`src/rtl/stream_exec_sequencer.sv`:
```
// Run sequencer for the multi-stream buffer bank: holds per-stream address
// windows, streams host words into every window, pulses reset-execution,
// runs execution until all streams report done, then signals completion.
module stream_exec_sequencer #(
  parameter int unsigned N_STREAMS     = 8,
  parameter int unsigned STREAM_ADDR_L = 10,
  parameter int unsigned STREAM_W      = 24,
  parameter int unsigned CNT_W         = 32
) (
  input  logic                               clk,
  input  logic                               rst,
  input  logic                               cfg_wr,
  input  logic [$clog2(N_STREAMS)-1:0]       cfg_stream_id,
  input  logic [STREAM_ADDR_L-1:0]           cfg_start_addr,
  input  logic [STREAM_ADDR_L-1:0]           cfg_end_addr,
  output logic                               cfg_err,
  input  logic                               start,
  input  logic                               abort,
  input  logic [STREAM_W-1:0]                ld_data,
  input  logic                               ld_vld,
  output logic                               ld_rdy,
  output logic                               busy,
  output logic                               done,
  output logic [CNT_W-1:0]                   exec_cycles,
  output logic [STREAM_W-1:0]                wr_data_io,
  output logic [STREAM_ADDR_L-1:0]           addr_io,
  output logic [$clog2(N_STREAMS)-1:0]       stream_id_io,
  output logic                               wr_vld_io,
  output logic                               reset_execution_io,
  output logic                               enable_execution_io,
  input  logic                               done_execution_io,
  output logic [N_STREAMS*STREAM_ADDR_L-1:0] stream_start_addr_io,
  output logic [N_STREAMS*STREAM_ADDR_L-1:0] stream_end_addr_io
);

  localparam int unsigned AW    = STREAM_ADDR_L;
  localparam int unsigned SID_W = $clog2(N_STREAMS);

  localparam logic [AW-1:0]    ADDR_MAX = '1;
  localparam logic [CNT_W-1:0] CNT_MAX  = '1;
  localparam logic [SID_W-1:0] LAST_SID = SID_W'(N_STREAMS - 1);

  typedef enum logic [2:0] {
    S_IDLE     = 3'd0,
    S_LOAD     = 3'd1,
    S_RST_EXEC = 3'd2,
    S_RUN      = 3'd3,
    S_DONE     = 3'd4
  } state_e;

  state_e                 state_q, state_d;
  logic [SID_W-1:0]       cur_stream_q, cur_stream_d;
  logic [AW-1:0]          cur_addr_q, cur_addr_d;
  logic [CNT_W-1:0]       exec_cycles_q, exec_cycles_d;
  logic                   cfg_err_q, cfg_err_d;
  logic [N_STREAMS-1:0]   cfg_valid_q, cfg_valid_d;
  logic [AW-1:0]          win_start_q [N_STREAMS];
  logic [AW-1:0]          win_start_d [N_STREAMS];
  logic [AW-1:0]          win_end_q   [N_STREAMS];
  logic [AW-1:0]          win_end_d   [N_STREAMS];
  logic [SID_W-1:0]       nxt_sid;

  assign cfg_err     = cfg_err_q;
  assign exec_cycles = exec_cycles_q;

  // Expose the configured windows to the stream bank as flat vectors.
  for (genvar g = 0; g < N_STREAMS; g++) begin : g_win
    assign stream_start_addr_io[g*AW +: AW] = win_start_q[g];
    assign stream_end_addr_io[g*AW +: AW]   = win_end_q[g];
  end

  // Next-state, config update and stream-bank control decode.
  always_comb begin
    state_d             = state_q;
    cur_stream_d        = cur_stream_q;
    cur_addr_d          = cur_addr_q;
    exec_cycles_d       = exec_cycles_q;
    cfg_err_d           = 1'b0;
    cfg_valid_d         = cfg_valid_q;
    win_start_d         = win_start_q;
    win_end_d           = win_end_q;
    nxt_sid             = cur_stream_q + SID_W'(1);
    ld_rdy              = 1'b0;
    wr_vld_io           = 1'b0;
    wr_data_io          = '0;
    addr_io             = '0;
    stream_id_io        = '0;
    reset_execution_io  = 1'b0;
    enable_execution_io = 1'b0;
    done                = 1'b0;
    busy                = (state_q != S_IDLE);

    // An end address of all-ones would make the bank's end+1 compare wrap.
    if (cfg_wr) begin
      if ((state_q != S_IDLE) || (cfg_start_addr > cfg_end_addr) ||
          (cfg_end_addr == ADDR_MAX)) begin
        cfg_err_d = 1'b1;
      end else begin
        win_start_d[cfg_stream_id] = cfg_start_addr;
        win_end_d[cfg_stream_id]   = cfg_end_addr;
        cfg_valid_d[cfg_stream_id] = 1'b1;
      end
    end

    unique case (state_q)
      S_IDLE: begin
        if (start) begin
          if (&cfg_valid_q) begin
            state_d      = S_LOAD;
            cur_stream_d = '0;
            cur_addr_d   = win_start_q[0];
          end else begin
            cfg_err_d = 1'b1;
          end
        end
      end
      S_LOAD: begin
        ld_rdy       = 1'b1;
        wr_vld_io    = ld_vld;
        wr_data_io   = ld_data;
        addr_io      = cur_addr_q;
        stream_id_io = cur_stream_q;
        if (ld_vld) begin
          if (cur_addr_q == win_end_q[cur_stream_q]) begin
            if (cur_stream_q == LAST_SID) begin
              state_d = S_RST_EXEC;
            end else begin
              cur_stream_d = nxt_sid;
              cur_addr_d   = win_start_q[nxt_sid];
            end
          end else begin
            cur_addr_d = cur_addr_q + AW'(1);
          end
        end
      end
      S_RST_EXEC: begin
        reset_execution_io = 1'b1;
        exec_cycles_d      = '0;
        state_d            = S_RUN;
      end
      S_RUN: begin
        enable_execution_io = 1'b1;
        if (exec_cycles_q != CNT_MAX) begin
          exec_cycles_d = exec_cycles_q + CNT_W'(1);
        end
        if (done_execution_io) begin
          state_d = S_DONE;
        end
      end
      S_DONE: begin
        done    = 1'b1;
        state_d = S_IDLE;
      end
      default: state_d = S_IDLE;
    endcase

    if (abort) begin
      state_d = S_IDLE;
    end
  end

  // State and datapath registers.
  always_ff @(posedge clk or negedge rst) begin
    if (!rst) begin
      state_q       <= S_IDLE;
      cur_stream_q  <= '0;
      cur_addr_q    <= '0;
      exec_cycles_q <= '0;
      cfg_err_q     <= 1'b0;
      cfg_valid_q   <= '0;
      win_start_q   <= '{default: '0};
      win_end_q     <= '{default: '0};
    end else begin
      state_q       <= state_d;
      cur_stream_q  <= cur_stream_d;
      cur_addr_q    <= cur_addr_d;
      exec_cycles_q <= exec_cycles_d;
      cfg_err_q     <= cfg_err_d;
      cfg_valid_q   <= cfg_valid_d;
      win_start_q   <= win_start_d;
      win_end_q     <= win_end_d;
    end
  end

endmodule

```
`config.mk`:
```
export PLATFORM = asap7
export DESIGN_NAME = stream_exec_sequencer
export DESIGN_NICKNAME = d
export VERILOG_FILES = /design/src/rtl/stream_exec_sequencer.sv
export SDC_FILE = /design/constraint.sdc
export NUM_CORES = 1
export LEC_CHECK = 0
export BUFFER_PORTS_ARGS = -buffer_cell BUFx3_ASAP7_75t_R
export CAP_MARGIN = 20
export CORE_MARGIN = 1.5
export CORE_UTILIZATION = 60
export CORNER = TC
export DETAILED_ROUTE_END_ITERATION = 12
export PLACE_DENSITY = 0.88
export SYNTH_ARGS = -nofsm -noshare
export SYNTH_HDL_FRONTEND = slang
export SYNTH_SLANG_ARGS = --single-unit
```
`constraint.sdc`:
```
# times in ps, capacitances in fF
create_clock -name clk -period 1150 [get_ports clk]
set_input_delay 172.5 -clock clk [delete_from_list [all_inputs] [get_ports clk]]
set_output_delay 172.5 -clock clk [all_outputs]
set_load 5 [all_outputs]
```
# Word-level counts from Yosys, hierarchy flattened
# Index checks and enable logic that the tools add are counted.
# Widths: inputs -> output; s select.
# totals
ff_bits	217
n_memories	0
latch_bits	0
mem_bits_ro	0
ramBits	0
out_inout_bits	236
# classes
n_mul	0
n_lt_le_gt_ge	7
div_mod_pow	0
n_mux	47
n_bitwise	5
shifts	0
reduce_logical	14
eq_ne	21
add_sub_neg	3
# op_table
cell	count
$bwmux 80	2
$mux 10	11
$pmux 32 s2	1
$bmux 10 s3	2
$mux 3	13
$add 32x1->32 const B	1
$mux 32	1
$ne 32x32->1 const B	1
$demux 10 s3	1
$mux 24	1
$ne 3x3->1 const B	7
$pmux 10 s2	1
$ge 4x4->1 const B	3
$ne 2x2->1 const B	6
$not 3->4	3
$pmux 3 s4	1
$reduce_and 6->1	2
$mux 1	11
$add 10x1->10 const B	1
$eq 10x10->1	1
$eq 10x10->1 const B	1
$gt 10x10->1	1
$or 8x8->8	1
$reduce_and 8->1	1
17 further kinds	23

# Depth between registers and ports, before layout
# Gate-level depths: netlist of run 1.
# logic_depth
ltp_word	9
mapped_depth	12

# Worst setup path before layout of run 1
# OpenSTA, ideal clock, no wires.
# synth_timing
path_kind	input -> register
from	input port cfg_end_addr[8]
to	register win_start_q (netlist bit stream_start_addr_io[24])
stages	12
path_buffers	3
t_arrival_ps	513.8
slack_ps	617.4
path_cell_list	BUFx2 XNOR2x2 OA211x2 AOI221x1 AND4x1 OR3x1 NAND2x2 OR5x1 BUFx2 BUFx3 NAND2x1 OA21x2
# synth_between
elab_chain_len	5
word_cells_on_any_way	6
classes_between	order compare (1); eq/ne (1); bitwise (1); reduce/logical (3)
# synth_rtl
item	line	text
start: declaration	15	input logic [STREAM_ADDR_L-1:0] cfg_end_addr,
$gt 10x10->1	95	if ((state_q != S_IDLE) || (cfg_start_addr > cfg_end_addr) ||
$logic_or 1x1->1	95	
$logic_or 1x1->1 *	95	
$not 1->1 (no line) *	-	
$reduce_and 2->1 (no line) *	-	
end signal: assignment	180	win_start_q <= win_start_d;
end: declaration	57	logic [AW-1:0] win_start_q [N_STREAMS];
# Mark *: on every way between the ends. The rest lies on a longest branch, timed or not.
# A chain may end at the register's enable or synchronous reset.

# Worst setup path in the final report of run 1
# layout_timing
from	register state_q[0]
to	output port ld_rdy
# layout_between
elab_chain_len	2
# layout_rtl
item	line	text
start: declaration	51	state_e state_q, state_d;
start signal: assignment	174	state_q <= state_d;
$eq 3x1->1	105	unique case (state_q)
$mux 1	105	
end: declaration	21	output logic ld_rdy,
# Every way passes these cells.

==> flow_metrics.py, run 1 <==
metrics = {
    "status": {
        "status": "finished clean",
    },
    "setup_path": {
        "setup.worst_path.end_class": "output pin",
        "path_common_cell": "INVx1",
        "worst-path-buf-inv": 3,
        "crit_slowest_cell": "INVx1",
        "cp_top_family": "buffers and inverters",
        "worstReg2RegStart": "cur_stream_q[1]",
        "critical_path_class": "reg -> out",
        "required_ps": 978,
        "crit_chain": "INVx1 -> NAND2x1 -> INVx1 -> BUFx3",
        "critPathMaxFanout": 35,
        "cpPeakStageDelay_ps": 147,
        "arrival_ps": 620,
        "worstSetupStartpoint": "state_q[0]",
        "critPathLaunchType": "flip-flop",
    },
    "placement": {
        "hpwl_mm": 3.83,
        "place_congestion": 0.647,
        "portBuffers": 289,
    },
    "logic_synthesis": {
        "synth_cells": 1401,
        "synthTopCellsByArea": "DFFASRHQNx1, AO21x1, NOR2x1",
        "synth-main-ff-cell": "DFFASRHQNx1",
        "synth_top_cell_by_area": "DFFASRHQNx1",
        "yosys_warnings": 1,
        "ys_seq_area_share_pct": 44.6,
        "syn_area_sq_um": 184,
        "synth-seq-cells": 217,
        "synth.top_cell.area_share_pct": 44.6,
        "syn_area_per_cell_sq_um": 0.132,
        "yosysUniqueCellTypes": 41,
        "async_flop_share_pct": 100,
    },
    "timing": {
        "rsz0062_at_grt": "no",
        "fmax_mhz": 1260,
        "fin_crit_ps": 792,
        "setup_viol": 0,
        "slew_viol_final": 0,
        "relSlewSlack_pct": 14.8,
        "worst_pin_slew_ps": 273,
        "skew_ps": 7.12,
        "finalHoldViolations": 0,
        "setup_tns_ps": 0,
        "fin_crit_sh_pct": 68.9,
    },
    "hold_path": {
        "hold_path_class": "reg -> reg",
        "hp-start": "cfg_valid_q[0]",
    },
    "global_routing": {
        "grt_pass1_wl_mm": 7.54,
        "grt_max_degree": 75,
        "grt_usage_pct": 13.8,
        "grt_pass1_vias": 13146,
        "gr-total-overflow": 0,
    },
    "cts": {
        "cts_buffers": 26,
        "clkSinkCount": 217,
        "ctsResizeCount": 0,
        "path_clk_slew_ps": 15,
        "cts_hold_buf": 0,
        "htree_num_levels": 1,
        "clock_latency_ps": 99,
        "postCtsSetupBuffers": 0,
        "root_buffer": "BUFx4",
        "max-clock-path-buffers": 3,
        "cts_tree": "built",
    },
    "power": {
        "p_leak_nw": 165,
        "p_switching_uw": 414,
        "sw_frac_of_total_pct": 40.3,
        "max-vdd-ir-drop_mv": 1.54,
        "clock_power_share_pct": 19.4,
        "power_density_mw_per_mm2": 4590,
        "power_frac_comb_pct": 47.6,
        "power_mw": 1.03,
        "p_int_uw": 612,
        "p_seq_share_pct": 33.0,
    },
    "finish": {
        "mostFrequentLayoutCells": "BUFx3, INVx1, DFFASRHQNx1, TIEHIx1, AO21x1",
        "final_common_cell": "BUFx3",
        "drive_gt1_share_pct": 29.0,
        "final_net_count": 1900,
        "area_growth_pct": 21.3,
        "fillers": 1518,
        "diodes": 0,
        "multi_input_area_sq_um": 84.4,
        "regArea_sq_um": 82.3,
    },
    "routing": {
        "first_pass_iters": 4,
        "vias": 15073,
        "routed_wirelength_mm": 5.01,
        "avgRoutedWirePerCell_um": 2.51,
        "ant_nets": 0,
        "route.detailed.drc": 0,
        "first_iter_violations": 508,
        "viasPerCell": 7.56,
    },
    "die": {
        "rows": 64,
        "core-area_sq_um": 302,
        "ioPinCount": 290,
        "start_util_pct": 61.0,
        "chipHeight_um": 20.5,
        "dieArea_sq_um": 422,
        "die_x_um": 20.5,
    },
    "job": {
        "drv_cap": 0,
    },
}
==> cell type report <==
cell class                      instances  share of cell area [%]
Inverter                              228                    4.46
Sequential cell                       217                    36.8
Multi-Input combinational cell        855                    37.8
Tap cell                              128                    1.67
Tie cell                              217                    4.24
Timing Repair Buffer                  301                    11.8
Clock buffer                           47                    3.30
==> registers in the layout, summed over array words and instances (netlist names) <==
signal	flops
exec_cycles	32
cur_stream_q	3
state_q	3
cfg_valid_q	8
stream_start_addr_io	80
cur_addr_q	10
cfg_err	1
stream_end_addr_io	80
==> cells in the mapped netlist, drive strengths merged (2+ instances only) <==
cell and number:
AND3 49, XNOR2 14, BUF 100, AOI211 2
NAND3 2, NOR2 156, AO21 186, AND4 17
AO32 14, OR2 15, XOR2 9, NAND2 119
OR4 21, OA21 54, INV 228, NOR3 5
AOI21 10, OR5 6, AOI221 8, OA222 4
OR3 35, AO221 4, OAI21 24, AND5 3
OA211 63, AO22 2, DFFASRHQN 217, AND2 27
==> worst paths after layout <==
check | end | slack [ps] | cells past startpoint
max | ld_rdy | 358 | 4
min | cfg_valid_q[0] | 55 | 1
max reg2reg | cur_addr_q[6] | 404 | 9
min reg2reg | cfg_valid_q[0] | 55 | 1
max in group asynchronous | stream_start_addr_io[55] | 897 | 2
min in group asynchronous | stream_end_addr_io[61] | 65 | 1
==> kinds of logic (layout without fill, tap and decap cells) <==
logic type             count (synthesis)  after routing  share of synthesized area [%]
buffers and inverters                328            576                           9.57
AND/OR/NAND/NOR                      455            455                           22.4
XOR/XNOR                              23             23                           2.01
AO/OA/AOI/OAI                        377            377                           21.4
other                                  1            217                         0.0237
flip-flops                           217            217                           44.6
==> power by group through the flow <==
stage / sequential, mW / clock (mW) / combinational [mW]
after global placement: 0.340 / 0 / 0.480
final: 0.338 / 0.200 / 0.489
after floorplan: 0.320 / 0 / 0.369
after global routing: 0.341 / 0.207 / 0.505
after detailed placement: 0.341 / 0 / 0.486
after CTS: 0.337 / 0.199 / 0.488
==> metal layers <==
layer,GRT usage (%),wire (um)
M7,0,0
M6,0,7
M5,3.44,199
M4,4.58,925
M3,27.0,2370
M2,32.7,1510
==> stage by stage <==
stage               std cells  utilization, %  setup slack [ps]  cell area [sq um]  hold slack [ps]
floorplan                1617               -               617                194             52.5
global placement         1946            71.5               440                216             54.0
detailed placement       1946            71.5               421                216             54.7
CTS                      1993            74.0               366                224             54.8
global route             1993            74.0               331                224             57.0
finish                   1993            74.0               358                224             54.5
Note: power is estimated with default switching activity, not from simulation.
==> inputs of run 2 (changes only) <==
--- a/config.mk
+++ b/config.mk
@@ -5,13 +5,14 @@
 export SDC_FILE = /design/constraint.sdc
 export NUM_CORES = 1
 export LEC_CHECK = 0
+export ABC_AREA = 1
 export BUFFER_PORTS_ARGS = -buffer_cell BUFx3_ASAP7_75t_R
 export CAP_MARGIN = 20
 export CORE_MARGIN = 1.5
-export CORE_UTILIZATION = 60
+export CORE_UTILIZATION = 52
 export CORNER = TC
 export DETAILED_ROUTE_END_ITERATION = 12
-export PLACE_DENSITY = 0.88
+export PLACE_DENSITY = 0.8
 export SYNTH_ARGS = -nofsm -noshare
 export SYNTH_HDL_FRONTEND = slang
 export SYNTH_SLANG_ARGS = --single-unit
==> constraint.sdc (replaced) <==
# times in ps, capacitances in fF
create_clock -name clk -period 650 [get_ports clk]
set_input_delay 97.5 -clock clk [delete_from_list [all_inputs] [get_ports clk]]
set_output_delay 97.5 -clock clk [all_outputs]
set_load 5 [all_outputs]
==> run 2 against run 1 <==
Total power is 120% higher. Wire length increased by 7.4%. Worst hold slack lost 42 ps. Core utilization down 11 points. First-iteration DRC count shrank 34%.
==> flow_metrics.py, run 2 <==
metrics = {
    "status": {
        "status": "finished clean",
    },
    "cts": {
        "max-clock-path-buffers": 3,
        "clkSinkCount": 217,
        "clock_latency_ps": 104,
        "cts_tree": "built",
        "root_buffer": "BUFx4",
        "cts_buffers": 27,
        "cts_hold_buf": 1,
        "postCtsSetupBuffers": 0,
        "htree_num_levels": 1,
        "ctsResizeCount": 0,
        "path_clk_slew_ps": 16,
    },
    "routing": {
        "ant_nets": 0,
        "avgRoutedWirePerCell_um": 2.50,
        "first_iter_violations": 333,
        "first_pass_iters": 4,
        "viasPerCell": 7.25,
        "route.detailed.drc": 0,
        "vias": 15578,
        "routed_wirelength_mm": 5.38,
    },
    "logic_synthesis": {
        "syn_area_sq_um": 203,
        "synthTopCellsByArea": "DFFASRHQNx1, OAI21x1, NAND2x1",
        "synth_most_common_cell": "INVx1",
        "async_flop_share_pct": 100,
        "synth_top_cell_by_area": "DFFASRHQNx1",
        "synth.top_cell.area_share_pct": 40.6,
        "synth_top_cells_by_count": "INVx1, NAND2x1, DFFASRHQNx1",
        "ys_seq_area_share_pct": 40.6,
        "yosys_warnings": 1,
        "synth-main-ff-cell": "DFFASRHQNx1",
        "syn_area_per_cell_sq_um": 0.134,
        "synth_cells": 1518,
        "synth-seq-cells": 217,
        "yosysUniqueCellTypes": 42,
    },
    "global_routing": {
        "grt_util_m3_pct": 25.1,
        "grt_usage_pct": 12.3,
        "grt_max_degree": 104,
        "use_m2_pct": 28.5,
        "grt.m4_usage_pct": 4.27,
        "gr-total-overflow": 0,
        "busiest_layer": "M2",
        "grt_pass1_vias": 13787,
        "grt_pass1_wl_mm": 7.97,
    },
    "power": {
        "max-vdd-ir-drop_mv": 2.50,
        "power_mw": 2.22,
        "p_leak_nw": 181,
        "power_density_mw_per_mm2": 9170,
    },
    "die": {
        "die_x_um": 22.7,
        "ioPinCount": 290,
        "core-area_sq_um": 383,
        "chipHeight_um": 22.7,
        "rows": 72,
        "dieArea_sq_um": 517,
        "start_util_pct": 52.9,
    },
    "job": {
        "drv_cap": 0,
    },
    "finish": {
        "fillers": 2064,
        "final_net_count": 2043,
        "mostFrequentLayoutCells": "BUFx3, INVx1, NAND2x1",
        "diodes": 0,
        "drive_gt1_share_pct": 25.0,
        "area_growth_pct": 19.5,
        "final_common_cell": "BUFx3",
        "final_cells": 2148,
    },
    "hold_path": {
        "hold_path_class": "in -> async",
    },
    "timing": {
        "slew_viol_final": 0,
        "fmax_mhz": 1910,
        "hold_slack_ps": 12.1,
        "setup_viol": 0,
        "fin_crit_ps": 523,
        "worst_pin_slew_ps": 272,
        "relSlewSlack_pct": 14.9,
        "finalHoldViolations": 0,
        "skew_ps": 10.8,
        "fin_crit_sh_pct": 80.4,
        "setup_tns_ps": 0,
        "rsz0062_at_grt": "no",
    },
    "placement": {
        "dpl.cell_count": 2102,
        "hpwl_mm": 4.13,
        "portBuffers": 289,
        "place_congestion": 0.608,
    },
    "setup_path": {
        "critPathLaunchType": "flip-flop",
        "required_ps": 725,
        "critical_path_class": "reg -> reg",
        "setup.worst_path.end_class": "flip-flop",
        "arrival_ps": 597,
        "critPathMaxFanout": 56,
        "r2r_cells": 12,
    },
}
==> run 2: changes by cell type after synthesis, moves of 21 or more <==
| cell | previous run | this run |
|---|---|---|
| OA211x2 | 63 | 8 |
| NAND2x1 | 116 | 224 |
| OAI22x1 | 1 | 27 |
| AO21x1 | 186 | 25 |
| OR3x1 | 35 | 7 |
| OAI21x1 | 24 | 192 |
| XOR2x2 | 9 | 30 |
| INVx1 | 227 | 257 |
| BUFx2 | 86 | 43 |
| AOI21x1 | 10 | 93 |
| OA21x2 | 54 | 22 |
| AND2x2 | 26 | 48 |
==> run 2: report_power, final <==
part	internal, mW	switching [mW]	total (mW)
logic	0.461	0.835	1.30
clock network	0.170	0.141	0.312
registers	0.518	0.0968	0.615
total	1.15	1.07	2.22
==> run 2: through the flow <==
step | utilization (%) | area (sq um) | worst slack (ps)
after detailed placement | 61.6 | 236 | 137
after global placement | 61.6 | 236 | 149
after CTS | 63.2 | 242 | 143
after floorplan | - | 212 | 250
final | 63.2 | 242 | 127
after global routing | 63.2 | 242 | 115
==> run 2: cell type report <==
class	count	area [sq um]	area share, %
Tap cell	144	4.20	1.73
Multi-Input combinational cell	944	101	41.5
Sequential cell	217	82.3	34.0
Tie cell	217	9.49	3.92
Inverter	269	12.0	4.94
Clock inverter	2	0.146	0.0602
Timing Repair Buffer	313	27.6	11.4
Clock buffer	42	6.01	2.48
==> run 2: logic make-up after synthesis <==
group | after synthesis | share of synthesized area (%)
and+or+nand+nor | 503 | 23.2
AOI/OAI and AO/OA | 408 | 23.8
buffers and inverters | 356 | 9.84
DFF | 217 | 40.6
xor gates and xnor gates | 32 | 2.53
adders and majority gates | 1 | 0.0647
other | 1 | 0.0216
==> run 2: worst max-delay path: stages, from the launching register on <==
cell         delay [ps]
DFFASRHQNx1          74
INVx4                70
NOR2x1               36
OAI21x1              22
NOR2x1               16
NOR2x1               18
XOR2x2               26
NAND2x1              16
NOR3x2               25
NAND3x1              14
OAI21x1              99
NAND2x1              28
OAI21x1              14
==> run 2: final timing paths <==
check,from,end,slack [ps]
max reg2reg,cur_stream_q[0],cur_addr_q[4],127
max in group asynchronous,rst,stream_start_addr_io[40],472
min,rst,stream_end_addr_io[62],12
min in group clk,abort,state_q[1],19
min reg2reg,exec_cycles[11],exec_cycles[11],56
max,cur_stream_q[0],cur_addr_q[4],127
==> run 2: per-layer routing <==
layer	wire length, um	vias to the layer above
M6	0	2
M4	834	189
M5	177	2
M2	1780	8540
M7	1	-
M3	2590	1325
M1	-	5520
